==> src/rtl/lstm_sample_sequencer_if.sv <==
// Handshake bundle between the sample source / LSTM network and the sample sequencer.
// The sequencer connects through the slave modport; the environment connects through master.
interface lstm_sample_sequencer_if #(
    parameter int unsigned INPUT_SZ       = 2,
    parameter int unsigned QN             = 6,
    parameter int unsigned QM             = 11,
    parameter int unsigned FIFO_DEPTH     = 8,
    parameter int unsigned BITWIDTH       = QN + QM + 1,
    parameter int unsigned INPUT_BITWIDTH = BITWIDTH * INPUT_SZ,
    parameter int unsigned CNT_W          = $clog2(FIFO_DEPTH) + 1
);
    logic [INPUT_BITWIDTH-1:0] sampleIn;
    logic                      sampleValid;
    logic                      sampleReady;
    logic [INPUT_BITWIDTH-1:0] inputVec;
    logic                      newSample;
    logic                      enPerceptron;
    logic                      dataReady_net;
    logic                      dataReadyP_net;
    logic [BITWIDTH-1:0]       networkOutput;
    logic [BITWIDTH-1:0]       result;
    logic                      resultValid;
    logic [CNT_W-1:0]          fifoCount;
    logic                      busy;

    modport master (
        output sampleIn, sampleValid, dataReady_net, dataReadyP_net, networkOutput,
        input  sampleReady, inputVec, newSample, enPerceptron, result, resultValid,
               fifoCount, busy
    );

    modport slave (
        input  sampleIn, sampleValid, dataReady_net, dataReadyP_net, networkOutput,
        output sampleReady, inputVec, newSample, enPerceptron, result, resultValid,
               fifoCount, busy
    );
endinterface

==> src/rtl/lstm_sample_sequencer.sv <==
// Queues input vectors and steps the LSTM + perceptron network through one sample at a time,
// capturing the perceptron output into a result register.
module lstm_sample_sequencer #(
    parameter int unsigned INPUT_SZ       = 2,
    parameter int unsigned QN             = 6,
    parameter int unsigned QM             = 11,
    parameter int unsigned FIFO_DEPTH     = 8,
    parameter int unsigned BITWIDTH       = QN + QM + 1,
    parameter int unsigned INPUT_BITWIDTH = BITWIDTH * INPUT_SZ
) (
    input logic                    clock,
    input logic                    reset,
    lstm_sample_sequencer_if.slave bus
);
    localparam int unsigned PTR_W = $clog2(FIFO_DEPTH);
    localparam int unsigned CNT_W = PTR_W + 1;

    typedef enum logic [2:0] {StIdle, StStart, StWaitL, StWaitP, StDone} state_t;

    state_t                    state;
    logic [INPUT_BITWIDTH-1:0] fifoMem [FIFO_DEPTH];
    logic [PTR_W-1:0]          wrPtr;
    logic [PTR_W-1:0]          rdPtr;
    logic [CNT_W-1:0]          count;
    logic                      full;
    logic                      push;
    logic                      pop;
    logic                      readyLPrev;
    logic                      readyPPrev;
    logic                      riseL;
    logic                      riseP;
    logic [INPUT_BITWIDTH-1:0] inputVecQ;
    logic                      newSampleQ;
    logic                      enPerceptronQ;
    logic [BITWIDTH-1:0]       resultQ;
    logic                      resultValidQ;
    logic                      busyQ;

    // Readiness uses the pre-pop count, so a full FIFO refuses a push even while popping.
    assign full  = (count == CNT_W'(FIFO_DEPTH));
    assign push  = bus.sampleValid && !full;
    assign pop   = (state == StIdle) && (count != '0);
    assign riseL = bus.dataReady_net && !readyLPrev;
    assign riseP = bus.dataReadyP_net && !readyPPrev;

    always_ff @(posedge clock) begin
        if (push) begin
            fifoMem[wrPtr] <= bus.sampleIn;
        end
    end

    always_ff @(posedge clock or negedge reset) begin
        if (!reset) begin
            wrPtr <= '0;
            rdPtr <= '0;
            count <= '0;
        end else begin
            if (push) begin
                wrPtr <= wrPtr + PTR_W'(1);
            end
            if (pop) begin
                rdPtr <= rdPtr + PTR_W'(1);
            end
            count <= count + CNT_W'(push) - CNT_W'(pop);
        end
    end

    always_ff @(posedge clock or negedge reset) begin
        if (!reset) begin
            readyLPrev <= 1'b0;
            readyPPrev <= 1'b0;
        end else begin
            readyLPrev <= bus.dataReady_net;
            readyPPrev <= bus.dataReadyP_net;
        end
    end

    always_ff @(posedge clock or negedge reset) begin
        if (!reset) begin
            state         <= StIdle;
            inputVecQ     <= '0;
            newSampleQ    <= 1'b0;
            enPerceptronQ <= 1'b0;
            resultQ       <= '0;
            resultValidQ  <= 1'b0;
            busyQ         <= 1'b0;
        end else begin
            newSampleQ   <= 1'b0;
            resultValidQ <= 1'b0;
            case (state)
                StIdle: begin
                    if (pop) begin
                        inputVecQ  <= fifoMem[rdPtr];
                        newSampleQ <= 1'b1;
                        busyQ      <= 1'b1;
                        state      <= StStart;
                    end
                end
                StStart: begin
                    state <= StWaitL;
                end
                StWaitL: begin
                    // Enable goes high one cycle after the LSTM edge to line up the
                    // network's internal enable pipeline.
                    if (riseL) begin
                        enPerceptronQ <= 1'b1;
                        state         <= StWaitP;
                    end
                end
                StWaitP: begin
                    if (riseP) begin
                        resultQ       <= bus.networkOutput;
                        resultValidQ  <= 1'b1;
                        enPerceptronQ <= 1'b0;
                        state         <= StDone;
                    end
                end
                StDone: begin
                    // Enable stays low here so the perceptron accumulator clears.
                    busyQ <= 1'b0;
                    state <= StIdle;
                end
                default: begin
                    enPerceptronQ <= 1'b0;
                    busyQ         <= 1'b0;
                    state         <= StIdle;
                end
            endcase
        end
    end

    assign bus.sampleReady  = !full;
    assign bus.fifoCount    = count;
    assign bus.inputVec     = inputVecQ;
    assign bus.newSample    = newSampleQ;
    assign bus.enPerceptron = enPerceptronQ;
    assign bus.result       = resultQ;
    assign bus.resultValid  = resultValidQ;
    assign bus.busy         = busyQ;
endmodule

==> src/flat_wrapper.sv <==
// flat-port wrapper written by rule: the top's interface ports become plain ports
module lstm_sample_sequencer_flat 
#(
    parameter int unsigned INPUT_SZ       = 2,
    parameter int unsigned QN             = 6,
    parameter int unsigned QM             = 11,
    parameter int unsigned FIFO_DEPTH     = 8,
    parameter int unsigned BITWIDTH       = QN + QM + 1,
    parameter int unsigned INPUT_BITWIDTH = BITWIDTH * INPUT_SZ
)
  (clock, reset, bus_sampleIn, bus_sampleValid, bus_dataReady_net, bus_dataReadyP_net, bus_networkOutput, bus_sampleReady, bus_inputVec, bus_newSample, bus_enPerceptron, bus_result, bus_resultValid, bus_fifoCount, bus_busy);
  lstm_sample_sequencer_if #(.INPUT_SZ(INPUT_SZ), .QN(QN), .QM(QM), .FIFO_DEPTH(FIFO_DEPTH), .BITWIDTH(BITWIDTH), .INPUT_BITWIDTH(INPUT_BITWIDTH)) bus_i ();
  input logic clock;
  input logic reset;
  input wire logic [$bits(bus_i.sampleIn)-1:0] bus_sampleIn;
  input wire logic [$bits(bus_i.sampleValid)-1:0] bus_sampleValid;
  input wire logic [$bits(bus_i.dataReady_net)-1:0] bus_dataReady_net;
  input wire logic [$bits(bus_i.dataReadyP_net)-1:0] bus_dataReadyP_net;
  input wire logic [$bits(bus_i.networkOutput)-1:0] bus_networkOutput;
  output wire logic [$bits(bus_i.sampleReady)-1:0] bus_sampleReady;
  output wire logic [$bits(bus_i.inputVec)-1:0] bus_inputVec;
  output wire logic [$bits(bus_i.newSample)-1:0] bus_newSample;
  output wire logic [$bits(bus_i.enPerceptron)-1:0] bus_enPerceptron;
  output wire logic [$bits(bus_i.result)-1:0] bus_result;
  output wire logic [$bits(bus_i.resultValid)-1:0] bus_resultValid;
  output wire logic [$bits(bus_i.fifoCount)-1:0] bus_fifoCount;
  output wire logic [$bits(bus_i.busy)-1:0] bus_busy;
  assign bus_i.sampleIn = bus_sampleIn;
  assign bus_i.sampleValid = bus_sampleValid;
  assign bus_i.dataReady_net = bus_dataReady_net;
  assign bus_i.dataReadyP_net = bus_dataReadyP_net;
  assign bus_i.networkOutput = bus_networkOutput;
  assign bus_sampleReady = bus_i.sampleReady;
  assign bus_inputVec = bus_i.inputVec;
  assign bus_newSample = bus_i.newSample;
  assign bus_enPerceptron = bus_i.enPerceptron;
  assign bus_result = bus_i.result;
  assign bus_resultValid = bus_i.resultValid;
  assign bus_fifoCount = bus_i.fifoCount;
  assign bus_busy = bus_i.busy;
  lstm_sample_sequencer #(.INPUT_SZ(INPUT_SZ), .QN(QN), .QM(QM), .FIFO_DEPTH(FIFO_DEPTH), .BITWIDTH(BITWIDTH), .INPUT_BITWIDTH(INPUT_BITWIDTH)) u_core (.clock(clock), .reset(reset), .bus(bus_i));
endmodule
==> config.mk <==
export PLATFORM = ihp-sg13g2
export DESIGN_NAME = lstm_sample_sequencer_flat
export DESIGN_NICKNAME = d
export VERILOG_FILES = /design/src/rtl/lstm_sample_sequencer_if.sv /design/src/rtl/lstm_sample_sequencer.sv /design/src/flat_wrapper.sv
export SDC_FILE = /design/constraint.sdc
export NUM_CORES = 1
export LEC_CHECK = 0
export BUFFER_PORTS_ARGS = -buffer_cell sg13g2_buf_2
export CAP_MARGIN = 20
export CORE_AREA = 22 22 255 350
export CTS_CLUSTER_DIAMETER = 120
export DETAILED_ROUTE_END_ITERATION = 16
export DIE_AREA = 0 0 277 372
export PLACE_DENSITY = 0.7
export SKIP_CTS_REPAIR_TIMING = 1
export SYNTH_ARGS = -nofsm -noshare
export SYNTH_HDL_FRONTEND = slang
export SYNTH_SLANG_ARGS = --single-unit
==> constraint.sdc <==
create_clock -name clock -period 3.7 [get_ports clock]
set_clock_uncertainty 0.2 [all_clocks]
set_input_delay 0.185 -clock clock [delete_from_list [all_inputs] [get_ports clock]]
set_output_delay 0.185 -clock clock [all_outputs]
set_load 0.005 [all_outputs]
==> results of run 1 <==
## layout make-up
| class | instances | area [sq um] | share of cell area |
|---|---|---|---|
| Sequential cell | 361 | 17700 | 0.497 |
| Multi-Input combinational cell | 595 | 10300 | 0.290 |
| Timing Repair Buffer | 279 | 2780 | 0.0781 |
| Clock buffer | 58 | 2630 | 0.0740 |
| Tie cell | 288 | 2090 | 0.0588 |
| Inverter | 10 | 54.4 | 0.00153 |
| Clock inverter | 1 | 5.44 | 0.000153 |
## cells in the mapped netlist, types with 7 or more instances
cell type / count
nor2b_1: 38
nand2_1: 7
a21oi_1: 77
mux4_1: 72
buf_1: 45
dfrbpq_1: 361
nor2_1: 46
buf_8: 52
mux2_1: 306
inv_1: 10
## registers in the layout, summed over array words and instances, names as in the netlist
signal,count
u_core.bus.resultValid,1
u_core.bus.result,18
u_core.bus.newSample,1
u_core.bus.fifoCount,4
u_core.wrPtr,3
u_core.bus.busy,1
u_core.rdPtr,3
u_core.readyLPrev,1
u_core.state,3
u_core.fifoMem,288
u_core.readyPPrev,1
u_core.bus.inputVec,36
u_core.bus.enPerceptron,1
## routing by layer
metal / track usage / part of all wire / vias to the layer above / wire, microns
Metal1: - / - / 4986 / -
Metal2: 0.159 / 0.55 / 4177 / 27400
Metal3: 0.0991 / 0.44 / 50 / 21600
Metal4: 0 / 0.0099 / 0 / 488
Metal5: 0 / 0 / - / 0
## stage by stage
step	instance area, sq um	util	hold WS, ns	std cells
after floorplan	32100	-	0.0172	1367
after detailed placement	32000	0.423	0.0869	1475
after global placement	32000	0.423	0.0843	1475
final	35600	0.470	0.0974	1592
after CTS	34600	0.457	-0.259	1534
after global routing	35600	0.470	0.116	1592
## power by group
| group | total (uW) | switching (uW) | internal, uW |
|---|---|---|---|
| logic | 4030 | 1500 | 2530 |
| clock network | 3420 | 1140 | 2280 |
| registers | 8650 | 701 | 7950 |
| total | 16100 | 3340 | 12800 |
## cells by family after synthesis
kind of cell / synth area share
simple gates: 0.0374
other cells: 0.000242
compound gates: 0.0268
mux: 0.277
buf+inv: 0.0654
flops: 0.590
xor+xnor: 0.00339
## worst reg2reg max path, stage by stage (launching register included)
cell and delay [ns]:
dfrbpq_1 0.26, nor3_2 0.10, a21oi_2 0.15, nand4_1 0.50, buf_1 0.32, buf_1 0.29
mux2_1 0.20
## how the worst min path moves through the flow
stage,startpoint,cells after the start,end,slack (ns)
CTS,bus_dataReady_net,1,u_core.readyLPrev,-0.26
global placement,bus_dataReady_net,1,u_core.readyLPrev,0.08
detailed placement,bus_dataReady_net,1,u_core.readyLPrev,0.09
global route,u_core.bus.inputVec[29],2,u_core.bus.inputVec[29],0.12
floorplan,bus_dataReady_net,0,u_core.readyLPrev,0.02
finish,u_core.bus.enPerceptron,2,u_core.bus.enPerceptron,0.1
==> metrics.csv, run 1 <==
metric,value,unit
outcome,"complete, no violations",
actual slew at the worst max-slew pin,0.807,ns
vias after detailed routing,9213,
Peak VDD IR,0.00561,V
filler cell count,4074,
Reg-to-Reg Start,u_core.bus.fifoCount[1],
number of port buffers,121,
Lkg Pwr,2.79,uW
worst stage delay on the critical path,0.50,ns
gr ovfl total,0,
Die X,277,microns
"most common cell after layout, fill and taps aside",dfrbpq_1,
Tot Pwr,16100,uW
Synth Warn #,1,
post-synth cell types,32,
average cell area after synthesis,27.8,sq um
layout cell share with drive strength beyond 1,0.121,
first-pass GRT wire length,75400,microns
slowest stage cell on the critical path,nand4_1,
CTS sink cnt,361,
required time of the critical path,3.66,ns
CTS tree,built,
pre-CTS setup slack,1.50,ns
CTS root buf,buf_16,
starting density of the core,0.396,
Clock Latency Late Sink,0.28,ns
Total GRT Usage,0.0630,
CP endpoint,u_core.fifoMem[0][33],
Yosys reg bits,361,
arrival time at the worst endpoint,2.17,ns
drt drc,0,
Worst path top cell family by delay,buffers and inverters,
Synth area leader,dfrbpq_1,
most frequent cells in the layout,"dfrbpq_1 (361), mux2_1 (306), tiehi (288)",
row cnt,86,
"CTS clk-pin slew, worst paths",0.02,ns
Final period util,0.597,
Final Slew Violations,0,
Pre-antenna DRT Iters,4,
worst hold path class,reg -> reg,
DP HPWL,36500,microns
area share of the largest cell type after synthesis,0.590,
WP depth,8,
CP Buf/Inv Count,5,
r2r setup slk,1.57,ns
Die H,372,microns
pwr dens,453,nW/um^2
max-cap viol count,0,
core area,75700,sq um
Post-Synthesis Cells,1080,
"Hold Vio Cnt, Final",0,
min Tclk post-route,2.21,ns
WL final,49500,microns
synthesis-to-finish area growth,18.6,%
cells along the critical path,dlygate4sd3_1 > buf_2 > inv_1 > a21oi_2 > nand4_1 > buf_1 > buf_1 > mux2_1,
post-DR wirelength/cell,31.1,microns
unrepaired setup endpoints after global routing,no,
synth top area cells,"dfrbpq_1 (59%), mux2_1 (19%), mux4_1 (9.2%), buf_8 (4.1%), a21oi_1 (2.3%)",
top_reg_cell synth,dfrbpq_1,
vias in the first global route,10200,
R2R depth,6,
highest clock rate,0.452,GHz
remaining antenna violation count after routing,0,
post-route setup slack,1.49,ns
"most used cell, CP",buf_1,
htree depth,3,
vias per std cell,5.79,
largest net degree at the start of global routing,9,
post-synthesis sequential area ratio,0.590,
Longest Clk Path Bufs,3,
max-fanout violation count,0,
I/O pins,122,
Setup Total Neg Slack,0,ns
startpoint types,input pin,
Nets,1649,
initial drt markers,341,
n_diodes,0,
worst-path maximum fanout,8,
relative slew slack,0.678,
# setup viols final,0,
tapcell count,0,
Crit Path Class,in -> reg,
reg2reg end,u_core.fifoMem[0][33],
initial antenna violation count,0,
CP Capture Type,flip-flop,
Synth Cell Area,30000,sq um
die area,103000,sq um
gpl congestion,0.514,
number of CTS-inserted buffers,55,
worst setup path startpoint,bus_sampleValid,
No activity file was read; power rests on OpenSTA's default activity.
==> run 2: changes to the inputs <==
--- a/config.mk
+++ b/config.mk
@@ -11,7 +11,7 @@
 export CTS_CLUSTER_DIAMETER = 120
 export DETAILED_ROUTE_END_ITERATION = 16
 export DIE_AREA = 0 0 277 372
-export PLACE_DENSITY = 0.7
+export PLACE_DENSITY = 0.72
 export SKIP_CTS_REPAIR_TIMING = 1
 export SYNTH_ARGS = -nofsm -noshare
 export SYNTH_HDL_FRONTEND = slang
==> constraint.sdc (replaced) <==
create_clock -name clock -period 1.95 [get_ports clock]
set_clock_uncertainty 0.2 [all_clocks]
set_input_delay 0.0975 -clock clock [delete_from_list [all_inputs] [get_ports clock]]
set_output_delay 0.0975 -clock clock [all_outputs]
set_load 0.005 [all_outputs]
==> run 2 against run 1 <==
Compared with the run above: register-to-register slack got worse by 1.3 ns; first-iteration DRC count increased by 2.1%; worst setup slack got worse by 1.3 ns; cell area is 0.99% higher; utilization is 0.47 points higher; wire length about the same; count of clock-buffer cells in the layout is the same; power increased by 91%; global-route usage about the same; critical endpoint is now u_core.fifoMem[3][32]; via count increased by 0.96%.
==> metrics.csv, run 2 (synthesized netlist as in run 1, its figures left out) <==
metric,value,unit,change
max-fanout violation count,0,,unchanged
Comb power frac,0.256,,+0.006
WL final,49500,microns,about the same
CTS tree,built,,
CTS sink cnt,361,,unchanged
Peak VDD IR,0.0116,V,+110%
Reg-to-Reg Start,u_core.bus.fifoCount[0],,
Crit Path Class,in -> reg,,
Lkg Pwr,2.77,uW,-0.58%
Seq. cell area,17700,sq um,unchanged
starting density of the core,0.396,,unchanged
Finished Core Util,0.475,,+0.00465
r2r setup slk,0.27,ns,-1.30 ns
"Most flops, register",u_core.fifoMem,,
reg2reg end,u_core.fifoMem[3][32],,
initial drt markers,348,,+2.1%
"most common cell after layout, fill and taps aside",dfrbpq_1,,
"Hold Vio Cnt, Final",0,,unchanged
Sw Share,0.208,,+0.000821
relative slew slack,0.865,,+0.187
number of CTS-inserted buffers,55,,unchanged
tapcell count,0,,unchanged
outcome,"complete, no violations",,
CP Capture Type,flip-flop,,
unrepaired setup endpoints after global routing,no,,
number of port buffers,121,,unchanged
n_diodes,0,,unchanged
most frequent cells in the layout,"dfrbpq_1 (361), mux2_1 (306), tiehi (288)",,
CTS root buf,buf_16,,
Total GRT Usage,0.0630,,-0.0000831
synthesis-to-finish area growth,19.8,%,
Final Slew Violations,0,,unchanged
I/O pins,122,,unchanged
highest clock rate,0.583,GHz,
min Tclk post-route,1.72,ns,
Pre-antenna DRT Iters,4,,unchanged
hold depth,2,,unchanged
Nets,1667,,+1.1%
Die X,277,microns,unchanged
post-DR wirelength/cell,30.7,microns,-1.2%
gr ovfl total,0,,unchanged
startpoint types,input pin,,
R2R depth,6,,unchanged
cells along the critical path,dlygate4sd3_1 > buf_2 > inv_1 > a21o_2 > nor4_2 > buf_4 > buf_1 > mux2_1,,
vias after detailed routing,9301,,+0.96%
hold_sp,u_core.bus.inputVec[30],,
pwr dens,857,nW/um^2,+89%
slowest stage cell on the critical path,dlygate4sd3_1,,
core area,75700,sq um,unchanged
initial antenna violation count,0,,unchanged
max-cap viol count,0,,unchanged
drt drc,0,,unchanged
Psw,6410,uW,+92%
layout cell share with drive strength beyond 1,0.156,,+0.0347
vias per std cell,5.78,,-0.17%
"CTS clk-pin slew, worst paths",0.02,ns,about the same
DP HPWL,36800,microns,+0.75%
filler cell count,4059,,-0.37%
vias in the first global route,10300,,+0.82%
Clock Latency Late Sink,0.28,ns,about the same
gpl congestion,0.512,,-0.43%
part of the power in registers,0.533,,-0.004
row cnt,86,,unchanged
worst hold path class,reg -> reg,,
WHS Endpoint,u_core.bus.inputVec[30],,
Die H,372,microns,unchanged
P_int,24400,uW,+91%
remaining antenna violation count after routing,0,,unchanged
die area,103000,sq um,unchanged
Final period util,0.880,,
arrival time at the worst endpoint,1.67,ns,-0.50 ns
htree depth,3,,unchanged
actual slew at the worst max-slew pin,0.339,ns,-0.468 ns
Longest Clk Path Bufs,3,,unchanged
first-pass GRT wire length,75400,microns,about the same
Setup Total Neg Slack,0,ns,unchanged
Multi-input gate area,10300,sq um,unchanged
required time of the critical path,1.91,ns,-1.75 ns
worst stage delay on the critical path,0.36,ns,-0.14 ns
worst-path maximum fanout,8,,unchanged
largest net degree at the start of global routing,9,,unchanged
Clk pwr share,0.211,,-0.002
# setup viols final,0,,unchanged
max reg flops,288,,unchanged
-- run 2: cell count changes in the layout (fill, tap and decap cells not counted) --
cell,change
buf_1,-40
buf_2,+45
buf_4,+8
buf_8,+5
-- run 2: layout make-up --
| type | count | area share |
|---|---|---|
| clock buffer | 58 | 0.0732 |
| clock inverter | 1 | 0.000152 |
| inverter | 10 | 0.00152 |
| multi-input combinational | 595 | 0.287 |
| sequential | 361 | 0.492 |
| tie | 288 | 0.0582 |
| timing repair buffer | 297 | 0.0871 |
-- run 2: worst max-delay path by stage --
| stage | startpoint | end | slack [ns] | depth (start not counted) |
|---|---|---|---|---|
| after floorplan | u_core.bus.fifoCount[1] | u_core.fifoMem[1][10] | 0.57 | 8 |
| after global placement | u_core.state[1] | u_core.bus.inputVec[24] | 0.27 | 7 |
| after detailed placement | u_core.state[1] | u_core.bus.inputVec[20] | 0.26 | 7 |
| after CTS | u_core.state[1] | u_core.bus.inputVec[24] | 0.24 | 7 |
| after global routing | u_core.state[1] | u_core.bus.inputVec[31] | 0.14 | 7 |
| final | bus_sampleValid | u_core.fifoMem[3][32] | 0.23 | 8 |
-- run 2: worst max-delay path: cells and delay by family --
family          cells  cell delay (ns)
simple gates        1             0.14
mux                 1             0.22
compound gates      1             0.23
buf+inv             5             0.98
-- run 2: power groups by stage --
stage	Combinational, uW	Clock (uW)	Sequential [uW]
3_5_place_dp	7830	0	16500
2_1_floorplan	6650	0	16000
4_1_cts	7900	6570	16400
5_1_grt	8590	6830	16700
3_3_place_gp	7690	0	16400
6_report	7870	6500	16400
-- run 2: metal layers --
metal	vias to the layer above	routed length (microns)	track usage
Metal1	5018	-	-
Metal2	4215	27800	0.160
Metal3	68	21300	0.0976
Metal4	0	458	0.000376
Metal5	-	0	0
-- run 2: per-stage QoR --
step           power (uW)  instance area (sq um)  setup WS [ns]  instances  hold WS [ns]
6_report            30800                  35900          0.234       1610        0.0987
2_1_floorplan       22600                  32100          0.567       1367       -0.0703
5_1_grt             32100                  35900          0.138       1610        0.0383
3_3_place_gp        24100                  32300          0.272       1493      -0.00296
4_1_cts             30900                  35000          0.239       1552        -0.330
3_5_place_dp        24300                  32300          0.256       1493       0.00596
==> run 3: changes to the inputs <==
--- a/config.mk
+++ b/config.mk
@@ -7,10 +7,10 @@
 export LEC_CHECK = 0
 export BUFFER_PORTS_ARGS = -buffer_cell sg13g2_buf_2
 export CAP_MARGIN = 20
-export CORE_AREA = 22 22 255 350
+export CORE_AREA = 17 17 250 345
 export CTS_CLUSTER_DIAMETER = 120
 export DETAILED_ROUTE_END_ITERATION = 16
-export DIE_AREA = 0 0 277 372
+export DIE_AREA = 0 0 267 362
 export PLACE_DENSITY = 0.72
 export SKIP_CTS_REPAIR_TIMING = 1
 export SYNTH_ARGS = -nofsm -noshare
==> run 3 against run 2 <==
Compared with the run above: count of clock-buffer cells in the layout did not move; register-to-register slack worse by 0.04 ns; fmax down 2.3%; combinational power about the same; worst setup slack lost 0.041 ns; sequential share of layout area down 0.15 points; first-iteration DRC count fell by 14%; wire length grew 0.41%; cell area rose by 0.30%; final cell count grew 0.87%; global-route usage grew 0.37 points; critical path type unchanged.
==> metrics.csv, run 3 (synthesized netlist as in run 1, its figures left out) <==
metric,value,unit,change
largest net degree at the start of global routing,9,,unchanged
number of port buffers,121,,unchanged
"CTS clk-pin slew, worst paths",0.02,ns,about the same
cells along the critical path,dlygate4sd3_1 > buf_2 > inv_1 > a21o_2 > nor4_2 > buf_2 > buf_1 > mux2_1,,
WHS,0.0953,ns,-0.00340 ns
actual slew at the worst max-slew pin,0.534,ns,+0.195 ns
worst stage delay on the critical path,0.36,ns,about the same
row cnt,86,,unchanged
layout cell share with drive strength beyond 1,0.143,,-0.0130
startpoint types,input pin,,
"most used cell, CP",buf_2,,
"Most flops, register",u_core.fifoMem,,
tapcell count,0,,unchanged
pwr dens,853,nW/um^2,-0.45%
Die X,267,microns,-3.6%
CP Capture Type,flip-flop,,
outcome,"complete, no violations",,
Longest Clk Path Bufs,3,,unchanged
n_diodes,0,,unchanged
Clock Latency Late Sink,0.28,ns,about the same
Die H,362,microns,-2.7%
vias per std cell,5.77,,-0.13%
gpl congestion,0.498,,-2.8%
gr ovfl total,0,,unchanged
arrival time at the worst endpoint,1.71,ns,+0.04 ns
drt drc,0,,unchanged
Lkg Pwr,2.75,uW,-0.89%
Nets,1681,,+0.84%
Finished Core Util,0.477,,+0.00242
worst-path maximum fanout,8,,unchanged
min Tclk post-route,1.76,ns,+0.0406 ns
vias after detailed routing,9370,,+0.74%
unrepaired setup endpoints after global routing,no,,
post-DR wirelength/cell,30.6,microns,-0.46%
routed wl Metal3,21600,microns,+1.9%
core area,75500,sq um,-0.21%
CTS sink cnt,361,,unchanged
WL final,49700,microns,+0.41%
max-cap viol count,0,,unchanged
"Hold Vio Cnt, Final",0,,unchanged
max reg flops,288,,unchanged
die area,96700,sq um,-6.2%
Final period util,0.901,,+0.0208
initial antenna violation count,0,,unchanged
worst hold path class,reg -> reg,,
CTS root buf,buf_16,,
max-fanout violation count,0,,unchanged
relative slew slack,0.787,,-0.0779
slowest stage cell on the critical path,dlygate4sd3_1,,
synthesis-to-finish area growth,20.2,%,
post-place instance area,32400,sq um,+0.29%
Final Slew Violations,0,,unchanged
Setup Total Neg Slack,0,ns,unchanged
# setup viols final,0,,unchanged
required time of the critical path,1.90,ns,about the same
remaining antenna violation count after routing,0,,unchanged
Crit Path Class,in -> reg,,
Worst path top cell family by delay,buffers and inverters,,
CTS tree,built,,
DP HPWL,36200,microns,-1.5%
"most common cell after layout, fill and taps aside",dfrbpq_1,,
Peak VDD IR,0.0102,V,-12%
first-pass GRT wire length,75600,microns,+0.25%
htree depth,3,,unchanged
vias in the first global route,10500,,+2.0%
I/O pins,122,,unchanged
pre-CTS setup slack,0.0809,ns,-0.175 ns
most frequent cells in the layout,"dfrbpq_1 (361), mux2_1 (306), tiehi (288)",,
CP Buf/Inv Count,5,,unchanged
Metal2 wire length,27600,microns,-0.59%
Total GRT Usage,0.0667,,+0.00372
initial drt markers,299,,-14%
post-route setup slack,0.193,ns,-0.0406 ns
highest clock rate,0.569,GHz,-2.3%
fin area,36000,sq um,+0.30%
routed wl Metal4,425,microns,-7.2%
number of CTS-inserted buffers,55,,unchanged
starting density of the core,0.397,,+0.000818
Pre-antenna DRT Iters,4,,unchanged
==> run 3: cell count changes in the layout (fill, tap and decap cells not counted) <==
cell / delta
buf_1: +33
buf_2: -20
buf_4: -3
buf_8: +4
==> run 3: path summary, 6_finish.rpt <==
kind	from	endpoint	slack, ns	cells after the start
hold / removal	u_core.bus.busy	u_core.bus.busy	0.1	2
max in group asynchronous	reset	u_core.bus.inputVec[10]	0.72	4
hold reg to reg	u_core.bus.busy	u_core.bus.busy	0.1	2
setup / recovery	bus_sampleValid	u_core.fifoMem[1][8]	0.19	8
min in group asynchronous	reset	u_core.bus.inputVec[0]	0.25	2
setup reg to reg	u_core.bus.fifoCount[3]	u_core.fifoMem[1][8]	0.23	6
==> run 3: power breakdown <==
group	internal [uW]	switching, uW	total, uW
sequential	15100	1320	16400
combinational	4940	2900	7840
clock	4320	2160	6490
==> run 3: cell type report <==
cell class | count | area (sq um)
tie cells | 288 | 2090
repair buffers | 311 | 3240
clock inverters | 1 | 5.44
fillers | 4085 | 39500
clock buffers | 58 | 2630
flip-flops and latches | 361 | 17700
inverters | 10 | 54.4
multi-input cells | 595 | 10300
==> run 3: tightest hold or removal path, delay by kind of cell, from the launching register on <==
| kind | cells | cell delay, ns |
|---|---|---|
| AND/OR/NAND/NOR | 2 | 0.09 |
| flip-flops | 1 | 0.17 |
==> run 3: metrics by stage <==
| step | power (uW) | instances |
|---|---|---|
| after global placement | 24100 | 1505 |
| after detailed placement | 24300 | 1505 |
| after floorplan | 22600 | 1367 |
| after CTS | 30900 | 1564 |
| final | 30700 | 1624 |
| after global routing | 32100 | 1624 |
==> run 3: metal layers <==
metal / part of all wire / global-route usage / vias to the layer above
Metal5: 0 / 0 / -
Metal4: 0.0086 / 0.000133 / 0
Metal3: 0.44 / 0.107 / 73
Metal2: 0.56 / 0.166 / 4232
Metal1: - / - / 5065
